`config.mk`:
```
export PLATFORM = ihp-sg13g2
export DESIGN_NAME = jtag_tap_sequencer
export DESIGN_NICKNAME = d
export VERILOG_FILES = /design/src/rtl/jtag_tap_sequencer.sv
export SDC_FILE = /design/constraint.sdc
export NUM_CORES = 1
export LEC_CHECK = 0
export BUFFER_PORTS_ARGS = -buffer_cell sg13g2_buf_2
export CORE_MARGIN = 20
export CORE_UTILIZATION = 26
export DETAILED_ROUTE_END_ITERATION = 12
export GPL_TIMING_DRIVEN = 0
export SLEW_MARGIN = 20
export SYNTH_ARGS = -nofsm -noshare
export SYNTH_HDL_FRONTEND = slang
export SYNTH_SLANG_ARGS = --single-unit
```
`constraint.sdc`:
```
create_clock -name TCK -period 2.1 [get_ports TCK]
set_input_delay 0.21 -clock TCK [delete_from_list [all_inputs] [get_ports TCK]]
set_output_delay 0.21 -clock TCK [all_outputs]
set_load 0.02 [all_outputs]
```
`src/rtl/jtag_tap_sequencer.sv`:
```
`default_nettype none
// ============================================================================
// Module   : jtag_tap_sequencer
// Brief    : IEEE 1149.1 TAP controller with a registered TDO-source
//            scheduler. Decodes the 16-state TAP into the IR/DR strobes and,
//            at each Capture, latches which data register owns TDO for the
//            following shift.
// Options  : JTAG_IDCODE_DEFAULT_EN - while in Test-Logic-Reset the effective
//            instruction is forced to IDCODE until the first Update-IR.
// Revision : 1.0 - initial release
// ============================================================================
module jtag_tap_sequencer #(
    parameter int                     IR_WIDTH  = 4,
    parameter logic [IR_WIDTH-1:0]    OP_BYPASS = 4'hF,
    parameter logic [IR_WIDTH-1:0]    OP_IDCODE = 4'h1,
    parameter logic [IR_WIDTH-1:0]    OP_SAMPLE = 4'h2,
    parameter logic [IR_WIDTH-1:0]    OP_EXTEST = 4'h0,
    parameter logic [IR_WIDTH-1:0]    OP_AHB    = 4'h8,
    parameter logic [IR_WIDTH-1:0]    OP_AHB_RD = 4'h9
) (
    input  logic                TCK,
    input  logic                rst,
    input  logic                TMS,
    input  logic [IR_WIDTH-1:0] instruction,
    input  logic                ahb_error,
    output logic [3:0]          tap_state,
    output logic                tlr_reset,
    output logic                capture_ir,
    output logic                ir_shift,
    output logic                update_ir,
    output logic                capture_dr,
    output logic                dr_shift,
    output logic                update_dr,
    output logic [2:0]          tdo_sel,
    output logic                tdo_en,
    output logic                ahb,
    output logic                ahb_read,
    output logic                idcode,
    output logic                tmp_status
);

    // TAP state encoding (standard 1149.1 values)
    localparam logic [3:0] c_TLR      = 4'hF;
    localparam logic [3:0] c_RTI      = 4'hC;
    localparam logic [3:0] c_SEL_DR   = 4'h7;
    localparam logic [3:0] c_CAP_DR   = 4'h6;
    localparam logic [3:0] c_SH_DR    = 4'h2;
    localparam logic [3:0] c_EX1_DR   = 4'h1;
    localparam logic [3:0] c_PAUSE_DR = 4'h3;
    localparam logic [3:0] c_EX2_DR   = 4'h0;
    localparam logic [3:0] c_UPD_DR   = 4'h5;
    localparam logic [3:0] c_SEL_IR   = 4'h4;
    localparam logic [3:0] c_CAP_IR   = 4'hE;
    localparam logic [3:0] c_SH_IR    = 4'hA;
    localparam logic [3:0] c_EX1_IR   = 4'h9;
    localparam logic [3:0] c_PAUSE_IR = 4'hB;
    localparam logic [3:0] c_EX2_IR   = 4'h8;
    localparam logic [3:0] c_UPD_IR   = 4'hD;

    // TDO source select codes
    localparam logic [2:0] c_SEL_NONE   = 3'd0;
    localparam logic [2:0] c_SEL_INSTR  = 3'd1;
    localparam logic [2:0] c_SEL_BYPASS = 3'd2;
    localparam logic [2:0] c_SEL_BSR    = 3'd3;
    localparam logic [2:0] c_SEL_IDCODE = 3'd4;
    localparam logic [2:0] c_SEL_AHB    = 3'd5;
    localparam logic [2:0] c_SEL_STATUS = 3'd6;

    logic [3:0]          r_state;
    logic [3:0]          w_state_nxt;
    logic [2:0]          r_tdo_sel;
    logic                r_tdo_en;
    logic                r_rd_latched;
    logic [IR_WIDTH-1:0] w_eff_instr;
    logic [2:0]          w_dr_sel;

`ifdef JTAG_IDCODE_DEFAULT_EN
    logic r_idcode_force;

    // Override is armed whenever the TAP sits in (or returns to) TLR and is
    // dropped on the first Update-IR, when a real instruction takes effect.
    always_ff @(posedge TCK) begin
        if (rst || w_state_nxt == c_TLR) begin
            r_idcode_force <= 1'b1;
        end else if (w_state_nxt == c_UPD_IR) begin
            r_idcode_force <= 1'b0;
        end
    end

    assign w_eff_instr = r_idcode_force ? OP_IDCODE : instruction;
`else
    assign w_eff_instr = instruction;
`endif

    // TAP state register; reset wins over TMS in every state
    always_ff @(posedge TCK) begin
        if (rst) begin
            r_state <= c_TLR;
        end else begin
            r_state <= w_state_nxt;
        end
    end

    // 1149.1 next-state table
    always_comb begin
        w_state_nxt = r_state;
        case (r_state)
            c_TLR:      w_state_nxt = TMS ? c_TLR    : c_RTI;
            c_RTI:      w_state_nxt = TMS ? c_SEL_DR : c_RTI;
            c_SEL_DR:   w_state_nxt = TMS ? c_SEL_IR : c_CAP_DR;
            c_CAP_DR:   w_state_nxt = TMS ? c_EX1_DR : c_SH_DR;
            c_SH_DR:    w_state_nxt = TMS ? c_EX1_DR : c_SH_DR;
            c_EX1_DR:   w_state_nxt = TMS ? c_UPD_DR : c_PAUSE_DR;
            c_PAUSE_DR: w_state_nxt = TMS ? c_EX2_DR : c_PAUSE_DR;
            c_EX2_DR:   w_state_nxt = TMS ? c_UPD_DR : c_SH_DR;
            c_UPD_DR:   w_state_nxt = TMS ? c_SEL_DR : c_RTI;
            c_SEL_IR:   w_state_nxt = TMS ? c_TLR    : c_CAP_IR;
            c_CAP_IR:   w_state_nxt = TMS ? c_EX1_IR : c_SH_IR;
            c_SH_IR:    w_state_nxt = TMS ? c_EX1_IR : c_SH_IR;
            c_EX1_IR:   w_state_nxt = TMS ? c_UPD_IR : c_PAUSE_IR;
            c_PAUSE_IR: w_state_nxt = TMS ? c_EX2_IR : c_PAUSE_IR;
            c_EX2_IR:   w_state_nxt = TMS ? c_UPD_IR : c_SH_IR;
            c_UPD_IR:   w_state_nxt = TMS ? c_SEL_DR : c_RTI;
            default:    w_state_nxt = c_TLR;
        endcase
    end

    // DR-side TDO source chosen from the effective instruction at Capture-DR
    always_comb begin
        w_dr_sel = c_SEL_BYPASS;
        case (w_eff_instr)
            OP_IDCODE: w_dr_sel = c_SEL_IDCODE;
            OP_SAMPLE: w_dr_sel = c_SEL_BSR;
            OP_EXTEST: w_dr_sel = c_SEL_BSR;
            OP_AHB:    w_dr_sel = ahb_error ? c_SEL_STATUS : c_SEL_AHB;
            OP_AHB_RD: w_dr_sel = ahb_error ? c_SEL_STATUS : c_SEL_AHB;
            OP_BYPASS: w_dr_sel = c_SEL_BYPASS;
            default:   w_dr_sel = c_SEL_BYPASS;
        endcase
    end

    // TDO select latched on leaving a Capture state and held through the
    // whole shift/pause loop; cleared on entry to TLR or Update-IR
    always_ff @(posedge TCK) begin
        if (rst) begin
            r_tdo_sel    <= c_SEL_NONE;
            r_rd_latched <= 1'b0;
        end else if (r_state == c_CAP_IR) begin
            r_tdo_sel <= c_SEL_INSTR;
        end else if (r_state == c_CAP_DR) begin
            r_tdo_sel    <= w_dr_sel;
            r_rd_latched <= (w_eff_instr == OP_AHB_RD);
        end else if (w_state_nxt == c_TLR || w_state_nxt == c_UPD_IR) begin
            r_tdo_sel <= c_SEL_NONE;
        end
    end

    // TDO driven one TCK behind the Shift state (previous state was Shift)
    always_ff @(posedge TCK) begin
        if (rst) begin
            r_tdo_en <= 1'b0;
        end else begin
            r_tdo_en <= (r_state == c_SH_DR) || (r_state == c_SH_IR);
        end
    end

    assign tap_state  = r_state;
    assign tlr_reset  = (r_state == c_TLR);
    assign capture_ir = (r_state == c_CAP_IR);
    assign ir_shift   = (r_state == c_SH_IR);
    assign update_ir  = (r_state == c_UPD_IR);
    assign capture_dr = (r_state == c_CAP_DR);
    assign dr_shift   = (r_state == c_SH_DR);
    assign update_dr  = (r_state == c_UPD_DR);

    assign tdo_sel    = r_tdo_sel;
    assign tdo_en     = r_tdo_en;
    assign ahb        = (r_tdo_sel == c_SEL_AHB);
    assign idcode     = (r_tdo_sel == c_SEL_IDCODE);
    assign tmp_status = (r_tdo_sel == c_SEL_STATUS);
    assign ahb_read   = ahb & r_rd_latched;

endmodule
`default_nettype wire

```
==> results of run 1 <==
-- layout make-up --
class                           count  share of cell area, %
Multi-Input combinational cell     66                  40.41
Buffer                              5                  4.197
Sequential cell                     9                  29.14
Clock inverter                      1                 0.3597
Inverter                            7                  2.518
Tie cell                            9                  4.317
Timing Repair Buffer               30                  17.27
Clock buffer                        3                  1.799
-- routing by layer --
metal   vias up  share of wire, %  wire (µm)  global-route usage (%)
Metal5        -                 0          0                       0
Metal4        0               2.0         55                       0
Metal3       16                43       1181                   5.124
Metal2      279                55       1509                   9.926
Metal1      372                 -          -                       -
-- logic make-up (layout without fill, tap and decap cells) --
logic type	count (synthesis)	after routing	synth area share, %
DFF	9	9	37.97
AOI/OAI and AO/OA	16	16	13.43
other	1	9	0.6250
buffers and inverters	12	46	8.750
muxes	1	1	1.563
and+or+nand+nor	49	49	37.66
-- sequential cells by signal, indices dropped and copies added (netlist names) --
signal and flops:
r_rd_latched 1, tap_state 4, tdo_en 1, tdo_sel 3
-- worst max path at each step --
stage,from,endpoint,slack (ns)
2_1_floorplan,tap_state[2]$_SDFF_PP1_,r_rd_latched$_SDFFE_PP0P_,1.11
3_3_place_gp,tap_state[2]$_SDFF_PP1_,capture_ir,1.18
3_5_place_dp,tap_state[3]$_SDFF_PP1_,r_rd_latched$_SDFFE_PP0P_,1.07
4_1_cts,tap_state[3]$_SDFF_PP1_,dr_shift,0.86
5_1_grt,tap_state[2]$_SDFF_PP1_,capture_ir,0.77
6_report,tap_state[3]$_SDFF_PP1_,capture_dr,0.87
-- power by group through the flow --
stage	Combinational (mW)	Clock, mW	Sequential, mW
after floorplan	0.0576	0	0.254
after global placement	0.0920	0	0.250
after detailed placement	0.101	0	0.247
after CTS	0.102	0.0775	0.243
after global routing	0.112	0.0828	0.243
final	0.101	0.0748	0.243
-- stage by stage --
| step | power, mW | area (µm²) | setup WS, ns |
|---|---|---|---|
| after floorplan | 0.3120 | 1219 | 1.113 |
| after global placement | 0.3420 | 1437 | 1.177 |
| after detailed placement | 0.3480 | 1481 | 1.067 |
| after CTS | 0.4219 | 1513 | 0.8585 |
| after global routing | 0.4387 | 1513 | 0.7723 |
| final | 0.4182 | 1513 | 0.8744 |
-- cells in the final DEF (no fill, tap or decap), types with 2 or more instances in the layout --
master    synthesis  final
nor3_2            2      2
nor2b_1           2      2
o21ai_1           6      6
dfrbpq_1          9      9
nand3b_1          2      2
a21oi_1           7      7
nor3_1            5      5
nand3_1           5      5
tiehi             1      9
nand2_1          10     10
buf_1             1      7
nor2_1           10     10
nand2b_1          5      5
buf_2             2     29
inv_1             7      8
or2_1             5      5
==> impl.org, run 1 <==
** Setup path
- Data required time of the worst path :: 1.89 ns
- Along the worst path, the maximum fanout reaches 8.
- Critical path class :: reg -> out
- Critical path depth in cells :: 6
- Beginning of the worst register-to-register path :: tap_state[3]$_SDFF_PP1_
- Count of buffer and inverter cells on the critical path :: 4
- For this run, the slowest stage of the critical path takes 0.21 ns.
- CP Cell Sequence :: buf_8 > buf_1 > or2_1 > buf_4 > nor2_2 > buf_2
- Cell class contributing the biggest share of worst-path delay :: buffers and inverters
- In this run the critical register-to-register path is captured at r_rd_latched$_SDFFE_PP0P_.
- Category of the worst setup path launch point :: flip-flop
- Worst path slowest cell :: dfrbpq_1
- Data arrives at the worst endpoint at 1.02 ns.
- STA classifies the critical path endpoint as an output port.
- R2r worst-path depth :: 7
- Slack of the worst reg-to-reg path :: 1.04 ns

** Power
- In this run the power density over the cells is 276.4 nW/µm².
- IR analysis of the VDD net gives a maximum drop of 1.587 mV.
- Part of the total power dissipated in the clock network :: 17.9%
- For this design the static power due to leakage is 159.6 nW.
- Relative contribution of combinational cells to total power :: 24.1%
- Internal power summed over all cells :: 0.3067 mW
- Part of the power in registers :: 58.0%
- Switching Share :: 26.62%
- In this run the power spent charging and discharging nets is 0.1113 mW.

** Placed design
- Count of port buffers added during placement :: 24
- Final weighted congestion in routability-driven placement :: 0.5076
- The HPWL after detailed placement is 2289 µm.
- Cell Count Post-Placement :: 126

** Floorplan
- The floorplan step defined a core boundary enclosing 4006 µm².
- Tap cell count :: 0
- For this design the top-level I/O count stands at 27.
- For this configuration, the core starts out at a cell density of 28.99%.
- The floorplan step set the die width to 106.8 µm.
- Standard-cell row count :: 16
- Die footprint :: 11410 µm²
- Die height :: 106.8 µm

** Cells and area
- Once layout is complete, the utilization of the core stands at 37.77%.
- Storage element area :: 440.9 µm²
- Area of the multi-input gates :: 611.5 µm²
- The number of antenna diodes in the final layout is 0.
- The post-route netlist has 26.15% of its cells at a drive strength greater than 1.
- Synth-to-Final Area Change :: 30.31%
- Fillers :: 275
- The final layout contains 139 nets.
- Number of standard cells in the layout, taps in and fillers out :: 130

** Timing
- Unrepaired setup endpoints after global routing :: false
- The worst path in the final design needs a cycle of 1.226 ns, including I/O delays and setup.
- The worst path uses 58.36% of the clock period.
- At the pin with the least slew margin, the transition time is 0.1668 ns.
- Final hold analysis gives a worst-case slack of 0.1835 ns.
- The number of max-fanout violations in the final report was 0.
- Final number of max-transition violations :: 0
- Adding up every negative setup slack in the final design gives 0 ns.
- Post-Route Skew :: 0.004905 ns
- Headroom to the max-slew limit :: 93.35%
- Final setup violation count :: 0
- Maximum clock frequency :: 0.8159 GHz
- Hold Violations, Final :: 0

** Synth
- Share of the yosys chip area belonging to registers :: 37.97%
- Counting every instance in the synthesized netlist gives 88.
- dfrbpq_1 takes more of the synthesized area than any other cell.
- By area the synthesized netlist is led by dfrbpq_1 (38%), nand2_1 (6.3%), nor2_1 (6.3%).
- In this run the biggest area consumer among cell types represents 37.97% of the synthesized area.
- The synthesized design contains 9 register bits.
- Dominant register cell in the synthesized netlist :: dfrbpq_1
- Synthesized cell area :: 1161 µm²
- List of most frequent post-synthesis cells :: nand2_1 (10), nor2_1 (10), dfrbpq_1 (9), a21oi_1 (7), inv_1 (7)
- Averaged over all synthesized cells, the footprint is 13.20 µm².
- The synthesized netlist contains 25 unique library cells.
- Yosys warnings :: 1

** Clock network
- Maximum buffer depth of the clock tree :: 2
- For this design, the sink count on the clock tree is 9.
- In this run the number of H-tree levels came out at 1.
- CTS buffer count :: 3
- Clock latency on the worst-skew pair :: 0.17 ns
- After clock tree synthesis, the flow added hold-fix buffers numbering 0.
- CTS clk-pin slew, worst paths :: 0.07 ns
- The tree is rooted in a buf_2.
- TritonCTS built the clock tree.
- Buffers added to address setup during post-CTS repair amount to 0.
- Number of resized instances in the post-cts repair step :: 0

** Routing
- Detailed-route vias per instance :: 5.131
- Remaining DRCs :: 0
- DR pass1 iterations :: 4
- In this run the remaining antenna-violating nets after routing total 0.
- Dividing the detail-routed wire length by the instance count gives 21.12 µm.
- The routed design has 2745 µm of wire.
- Violation count after the first detailed-route iteration :: 47
- Via count :: 667

** Worst hold path
- The min-delay analysis places its worst path in the category in -> reg.
- The worst hold path passes through 2 cells.
- In this run the most critical hold path is launched from rst.
- Hold path endpoint :: tdo_sel[0]$_SDFFE_PP0P_

** Global routing
- Maximum number of pins on one net before global-route repair :: 9
- Global routing usage summed across all routing layers :: 3.606%
- The via count of the first global-routing pass was 698.
- The number of antenna violations at the first check in global routing was 0.
- GRT Residual Overflow :: 0
- The first global-routing pass estimated 4255 µm of wire.

** Flow run
- The tool flagged a number of max-cap violations equal to 0.

** Status
- The run finished with clean final reports.
(Power assumes the default switching activity.)
==> run 2: changes to the inputs <==
--- a/config.mk
+++ b/config.mk
@@ -5,6 +5,7 @@
 export SDC_FILE = /design/constraint.sdc
 export NUM_CORES = 1
 export LEC_CHECK = 0
+export ABC_AREA = 1
 export BUFFER_PORTS_ARGS = -buffer_cell sg13g2_buf_2
 export CORE_MARGIN = 20
 export CORE_UTILIZATION = 26
==> constraint.sdc (replaced) <==
create_clock -name TCK -period 1.2 [get_ports TCK]
set_input_delay 0.12 -clock TCK [delete_from_list [all_inputs] [get_ports TCK]]
set_output_delay 0.12 -clock TCK [all_outputs]
set_load 0.02 [all_outputs]
==> run 2 against run 1 <==
Against the previous run: die area is 0.30% lower; sequential cell count stayed put; final area is 1.4% lower; setup slack worse by 0.74 ns; largest cell class unchanged.
==> impl.org, run 2 <==
** Cells and area
- The flip-flop count of the largest register after layout was 4 (unchanged).
- The share of final-layout standard cells stronger than drive strength 1 is 36.15% (+10 points).
- Total number of nets in the final design :: 139 (unchanged)
- Post-route standard cell area excluding fillers :: 1491 µm² (-1.4%)
- Leaving out fill and tap cells, the most frequent cells in the layout are buf_2 (30), nand2_1 (16), inv_1 (14).
- Ant. Diodes :: 0 (unchanged)
- Synth-to-Final Area Change :: 29.04%
- Fillers :: 282 (+2.5%)
- The library cell used most frequently in the layout, excluding fill and tap cells, is buf_2.

** Clock network
- The total number of clock tree sinks came to 9 (unchanged).
- The clock-pin slew reported for the worst setup and hold paths after clock tree synthesis was 0.06 ns (about the same).
- CTS buffer count :: 3 (unchanged)
- Number of H-tree levels :: 1 (unchanged)
- The number of buffers inserted by post-CTS setup repair is 0 (unchanged).
- Library cell used as clock root buffer :: buf_2
- Maximum buffer depth of the clock tree :: 2 (unchanged)
- Post-cts hold buffer count :: 0 (unchanged)
- The number of gates given a new drive strength after cts came to 0 (unchanged).
- Clock tree from TritonCTS :: built
- The clock insertion delay at the later pin of the skew report is 0.16 ns (about the same).

** Floorplan
- Die height :: 106.7 µm (-0.15%)
- The standard-cell row count came to 16 (unchanged).
- Core ar. :: 4006 µm² (unchanged)
- Tap cell count :: 0 (unchanged)
- The area of the die was 11380 µm² (-0.30%).
- The number of placed I/O pins came to 27 (unchanged).
- Width of the die :: 106.7 µm (-0.15%)
- Initial standard-cell utilization of the core :: 28.85% (-0.14 points)

** Setup path
- The slowest stage of the critical path belongs to the cell dfrbpq_1.
- Most numerous cell on the critical path :: buf_2
- The worst setup path is captured at an output port.
- The highest fanout seen on the critical path is 8 (unchanged).
- In this run the critical register-to-register path is launched from tap_state[2]$_SDFF_PP1_.
- Category of the worst setup path launch point :: flip-flop
- Data required time of the worst path :: 1.08 ns (-0.81 ns)
- The arrival time at the worst endpoint is 0.95 ns (-0.07 ns).
- Tracing the worst setup path back leads to its startpoint at tap_state[2]$_SDFF_PP1_.
- Count of buffer and inverter cells on the critical path :: 4 (unchanged)
- CP Cell Sequence :: buf_2 > inv_4 > nor3_2 > nand2_2 > inv_1 > buf_2
- The worst stage delay on the critical path is 0.19 ns (-0.02 ns).
- Cell class contributing the biggest share of worst-path delay :: buffers and inverters
- Critical path class :: reg -> out

** Global routing
- The remaining global-route overflow came to 0 (unchanged).
- Via count of the first global-routing pass :: 646 (-7.4%)
- The global-route wire length before repair was 4075 µm (-4.2%).
- Global routing usage summed across all routing layers :: 3.352% (-0.25 points)
- Maximum number of pins on one net before global-route repair :: 9 (unchanged)
- The number of antenna violations at the first check in global routing is 0 (unchanged).

** Synth
- Number of synthesized register bits :: 9 (unchanged)
- Number of distinct standard cells referenced by the synthesized netlist :: 23 (-8.0%)
- Most used standard cell by instance count after synthesis :: nand2_1
- Dominant cells by area after synthesis :: dfrbpq_1 (38%), nand2_1 (10%), nand3_1 (7.1%)
- The number of synthesis warnings is 1 (unchanged).
- The share of synthesized area occupied by flip-flops and latches is 38.15% (+0.18 points).
- The cell area after technology mapping was 1156 µm² (-0.47%).
- Dominant register cell in the synthesized netlist :: dfrbpq_1
- The area share of the largest cell type after synthesis is 38.15% (+0.18 points).
- The post-synthesis instance total was 91 (+3.4%).
- List of most frequent post-synthesis cells :: nand2_1 (16), inv_1 (13), dfrbpq_1 (9), nand3_1 (9), nand2_2 (7)
- The mean post-synth cell area was 12.70 µm² (-3.7%).
- The biggest area contributor in the post-synthesis netlist is dfrbpq_1.

** Placed design
- Area of placed instances :: 1457 µm² (-1.6%)
- Detailed placement HPWL :: 2249 µm (-1.7%)
- Final weighted congestion in routability-driven placement :: 0.4780 (-5.8%)
- The number of buffers inserted by port buffering came to 26 (+8.3%).

** Routing
- Number of nets still failing antenna checks after routing :: 0 (unchanged)
- Final Routed Wirelength :: 2659 µm (-3.1%)
- WL/cell :: 20.45 µm (-3.1%)
- Remaining DRCs :: 0 (unchanged)
- Via count :: 644 (-3.4%)
- Violation count after the first detailed-route iteration :: 19 (-60%)
- DR pass1 iterations :: 4 (unchanged)
- Detailed-route vias per instance :: 4.954 (-3.4%)

** Timing
- The final-report max-slew violation count is 0 (unchanged).
- Headroom to the max-slew limit :: 92.88% (-0.47 points)
- The setup clock skew after layout was 0.008007 ns (+0.003102 ns).
- The worst hold margin was 0.1000 ns (-0.08347 ns).
- Pins over their fanout limit :: 0 (unchanged)
- In the finished design, the share of the clock period the worst path needs comes to 88.75%.
- Setup repair after global routing left no endpoint under its margin.
- The number of failing hold endpoints at the final stage was 0 (unchanged).
- Final setup violation count :: 0 (unchanged)
- For this run, the top clock speed supported by timing is 0.9389 GHz.
- The final total negative setup slack came to 0 ns (unchanged).
- The slew at the pin closest to its max-slew limit is 0.1785 ns (+0.01172 ns).
- Counting I/O delays and the setup requirement, the final critical path takes 1.065 ns.

** Power
- The sum of internal, switching and leakage power is 0.7578 mW (+81%).
- The sequential share of power came to 58.1% (about the same).
- Worst supply voltage drop on vdd :: 3.872 mV (+140%)
- Internal power summed over all cells :: 0.5455 mW (+78%)
- The net switching share of the total power came to 28.00% (+1.4 points).
- The total power density per cell area came to 508.1 nW/µm² (+84%).
- The relative contribution of combinational cells to total power was 26.4% (+2.3 points).
- The net switching power of the design came to 0.2122 mW (+91%).
- The leakage power of the design was 159.4 nW (-0.13%).
- Part of the total power dissipated in the clock network :: 15.4% (-2.5 points)

** Worst hold path
- Hold WC Path Type :: in -> reg
- The startpoint identified for the worst hold timing path is rst.

** Status
- The flow ran to the end, and the final reports show no timing, DRC or antenna violations.

** Flow run
- Maximum Capacitance Violations :: 0 (unchanged)
-- run 2: final timing paths --
| kind | cells after the start | end | slack, ns |
|---|---|---|---|
| min reg2reg | 1 | tdo_en$_SDFF_PP0_ | 0.26 |
| max reg2reg | 9 | tdo_sel[0]$_SDFFE_PP0P_ | 0.17 |
| max | 6 | capture_dr | 0.13 |
| min | 2 | tdo_sel[0]$_SDFFE_PP0P_ | 0.10 |
-- run 2: per-layer routing --
| metal | global-route usage [%] | wire length (µm) |
|---|---|---|
| Metal2 | 8.489 | 1314 |
| Metal3 | 5.310 | 1275 |
| Metal4 | 0 | 69 |
| Metal5 | 0 | 0 |
-- run 2: layout make-up --
cell class | count | area, µm² | share of cell area, %
clock buffers | 3 | 27.22 | 1.825
multi-input cells | 64 | 600.6 | 40.27
clock inverters | 1 | 5.443 | 0.3650
flip-flops and latches | 9 | 440.9 | 29.56
tie cells | 9 | 65.32 | 4.380
inverters | 17 | 107.1 | 7.178
repair buffers | 27 | 244.9 | 16.42
-- run 2: kinds of logic after synthesis --
family | Yosys count | synth area share (%)
simple gates | 56 | 44.59
buf+inv | 17 | 9.262
flops | 9 | 38.15
compound gates | 8 | 7.375
other cells | 1 | 0.6280
-- run 2: power groups by stage --
stage	sequential [mW]	combinational [mW]	clock, mW
4_1_cts	0.440	0.203	0.128
2_1_floorplan	0.460	0.119	0
5_1_grt	0.442	0.225	0.142
6_report	0.441	0.200	0.117
3_3_place_gp	0.452	0.192	0
3_5_place_dp	0.447	0.202	0
-- run 2: metrics by stage --
| stage | utilization [%] | setup WS, ns | std cells |
|---|---|---|---|
| finish | 37.23 | 0.1350 | 130 |
| global placement | 36.19 | 0.1845 | 125 |
| CTS | 37.18 | 0.02763 | 130 |
| global route | 37.23 | 0.002740 | 130 |
| detailed placement | 36.37 | 0.1081 | 126 |
| floorplan | - | 0.2192 | 99 |
==> run 3: changes to the inputs <==
--- a/config.mk
+++ b/config.mk
@@ -5,7 +5,7 @@
 export SDC_FILE = /design/constraint.sdc
 export NUM_CORES = 1
 export LEC_CHECK = 0
-export ABC_AREA = 1
+export ABC_AREA = 0
 export BUFFER_PORTS_ARGS = -buffer_cell sg13g2_buf_2
 export CORE_MARGIN = 20
 export CORE_UTILIZATION = 26
==> run 3 against run 2 <==
Against the previous run: count of clock-buffer cells in the layout unchanged; sequential power fell by 4%; first-iteration DRC count rose to 3.1 times the previous value; non-clock buffer count rose by 8; maximum frequency is 2.4% lower; critical endpoint unchanged; wire length up 4.0%; critical path depth stayed put.
==> impl.org, run 3 (same netlist as run 1, synthesis figures left out) <==
** Clock network
- Number of resized instances in the post-cts repair step :: 0 (unchanged)
- Number of H-tree levels :: 1 (unchanged)
- CTS sink count :: 9 (unchanged)
- The number of buffers on the longest clock path was 2 (unchanged).
- The clock-pin slew reported for the worst setup and hold paths after clock tree synthesis was 0.06 ns (about the same).
- Library cell used as clock root buffer :: buf_2
- The number of clock buffers inserted by TritonCTS is 3 (unchanged).
- Post-cts hold buffer count :: 0 (unchanged)
- Clock latency on the worst-skew pair :: 0.17 ns (about the same)
- The number of buffers inserted by post-CTS setup repair is 0 (unchanged).
- Clock tree from TritonCTS :: built

** Routing
- Remaining DRCs :: 0 (unchanged)
- Final Routed Wirelength :: 2765 µm (+4.0%)
- The average wire per cell in the routed design was 21.27 µm (+4.0%).
- The number of vias in the routed layout came to 673 (+4.5%).
- DR pass1 iterations :: 4 (unchanged)
- The Metal4 layer wire length in the routed design was 48 µm (-30%).
- Detailed-route vias per instance :: 5.177 (+4.5%)
- The wire length on Metal2 came to 1512 µm (+15%).
- The total Metal3 wirelength after detailed routing came to 1204 µm (-5.6%).
- The number of antenna-violating nets in the routed design came to 0 (unchanged).
- Violation count after the first detailed-route iteration :: 59 (+40)

** Power
- Switching Share :: 26.40% (-1.6 points)
- The cell internal power dissipation was 0.5404 mW (-0.92%).
- Switching component of the power :: 0.1939 mW (-8.6%)
- Worst supply voltage drop on vdd :: 2.785 mV (-28%)
- Part of the total power dissipated in the clock network :: 17.5% (+2.1 points)
- The sequential share of power is 57.9% (-0.2 points).
- The leakage power of the design came to 159.1 nW (-0.18%).
- Relative contribution of combinational cells to total power :: 24.7% (-1.7 points)
- The total power density per cell area was 481.4 nW/µm² (-5.3%).

** Floorplan
- The number of placed I/O pins came to 27 (unchanged).
- Width of the die :: 106.8 µm (+0.15%)
- Initial standard-cell utilization of the core :: 28.99% (+0.14 points)
- Standard-cell row count :: 16 (unchanged)
- The count of inserted tapcells is 0 (unchanged).
- The area of the core region was 4006 µm² (unchanged).
- The die height is 106.8 µm (+0.15%).
- The area of the die came to 11410 µm² (+0.30%).

** Cells and area
- Leaving out fill and tap cells, the most frequent cell in the layout is buf_2.
- The total number of nets in the final design was 139 (unchanged).
- Max reg flops :: 4 (unchanged)
- The share of final-layout standard cells stronger than drive strength 1 was 29.23% (-6.9 points).
- The core utilization of the finished layout came to 38.09% (+0.86 points).
- From synthesis to final layout, the design area changed by 31.41%.
- Commonest cells after routing, fill and taps aside :: buf_2 (31), nor2_1 (10), nand2_1 (9), dfrbpq_1 (9), tiehi (9)
- Ant. Diodes :: 0 (unchanged)

** Setup path
- Worst endpoint data arrival time :: 0.97 ns (+0.02 ns)
- Among cell families on the critical path, the largest total delay comes from buffers and inverters.
- The internal reg-to-reg setup slack came to 0.18 ns (about the same).
- The critical path in this run is classified as reg -> out.
- The worst setup path is captured at an output port.
- Longest individual stage delay on the worst path :: 0.21 ns (+0.02 ns)
- Worst path slowest cell :: dfrbpq_1
- The buffers plus inverters on the worst setup path was 4 (unchanged).
- CP Cell Sequence :: buf_8 > buf_2 > or2_1 > buf_4 > nor2_2 > buf_2
- The highest fanout seen on the critical path is 8 (unchanged).
- Category of the worst setup path launch point :: flip-flop
- Data required time of the worst path :: 1.08 ns (about the same)
- Most numerous cell on the critical path :: buf_2

** Global routing
- The remaining global-route overflow was 0 (unchanged).
- Maximum number of pins on one net before global-route repair :: 9 (unchanged)
- The via count of the first global-routing pass came to 698 (+8.0%).
- First-pass GRT wire length :: 4255 µm (+4.4%)
- Antenna violations before repair :: 0 (unchanged)
- Global routing usage summed across all routing layers :: 3.606% (+0.25 points)

** Placed design
- Detailed placement HPWL :: 2289 µm (+1.8%)
- Count of port buffers added during placement :: 24 (-7.7%)
- Final weighted congestion in routability-driven placement :: 0.5076 (+6.2%)

** Timing
- The final-report max-slew violation count is 0 (unchanged).
- The final total negative setup slack came to 0 ns (unchanged).
- Headroom to the max-slew limit :: 93.53% (+0.65 points)
- The slew at the pin closest to its max-slew limit was 0.1622 ns (-0.01631 ns).
- Final setup violation count :: 0 (unchanged)
- Clock period minus final worst setup slack :: 1.091 ns (+0.02595 ns)
- The number of failing hold endpoints at the final stage is 0 (unchanged).
- Maximum clock frequency :: 0.9166 GHz (-2.4%)
- Unrepaired setup endpoints after global routing :: false
- Pins over their fanout limit :: 0 (unchanged)
- Post-route fraction of the period consumed by the critical path :: 90.92% (+2.2 points)
- The setup clock skew after layout was 0.004561 ns (-0.003446 ns).

** Flow run
- The total of max-cap violations came to 0 (unchanged).

** Worst hold path
- The min-delay analysis places its worst path in the category in -> reg.

** Status
- Result of the run :: completed
run 3: metal layers:
| layer | share of wire (%) | GRT usage, % |
|---|---|---|
| Metal5 | 0 | 0 |
| Metal4 | 1.7 | 0 |
| Metal3 | 44 | 5.124 |
| Metal2 | 55 | 9.926 |
run 3: worst paths after layout:
check | start | end | cells past startpoint
worst min-delay path | rst | tdo_sel[0]$_SDFFE_PP0P_ | 2
worst max-delay path | tap_state[3]$_SDFF_PP1_ | capture_dr | 6
worst max register to register | tap_state[3]$_SDFF_PP1_ | r_rd_latched$_SDFFE_PP0P_ | 7
worst min register to register | tap_state[0]$_SDFF_PP1_ | tdo_en$_SDFF_PP0_ | 1
run 3: through the flow:
| stage | std cells | cell area (µm²) | setup WS, ns | power [mW] | hold slack [ns] |
|---|---|---|---|---|---|
| detailed placement | 126 | 1481 | 0.1672 | 0.6090 | 0.2741 |
| global route | 130 | 1526 | 0.02301 | 0.7725 | 0.09224 |
| global placement | 120 | 1437 | 0.2942 | 0.5985 | 0.3258 |
| floorplan | 96 | 1219 | 0.2127 | 0.5459 | 0.2629 |
| CTS | 130 | 1513 | 0.04848 | 0.7382 | 0.08331 |
| finish | 130 | 1526 | 0.1090 | 0.7345 | 0.09613 |
run 3: power by group through the flow:
stage                     clock, mW  combinational [mW]  sequential, mW
final                         0.128               0.181           0.425
after global routing          0.145               0.201           0.426
after CTS                     0.136               0.178           0.424
after detailed placement          0               0.177           0.432
after global placement            0               0.161           0.438
after floorplan                   0               0.101           0.445
run 3: final cells by class:
| type | count | area (µm²) |
|---|---|---|
| Inverter | 7 | 38.10 |
| Multi-Input combinational cell | 66 | 620.5 |
| Sequential cell | 9 | 440.9 |
| Clock inverter | 1 | 5.443 |
| Fill cell | 275 | 2480 |
| Clock buffer | 3 | 27.22 |
| Tie cell | 9 | 65.32 |
| Timing Repair Buffer | 30 | 264.9 |
| Buffer | 5 | 63.50 |
run 3: worst register-to-register path, delay by kind of cell (launching register included):
kind                   cells  stage delay [ns]
muxes                      1             0.17
and+or+nand+nor            3             0.24
DFF                        1             0.21
buffers and inverters      3             0.27
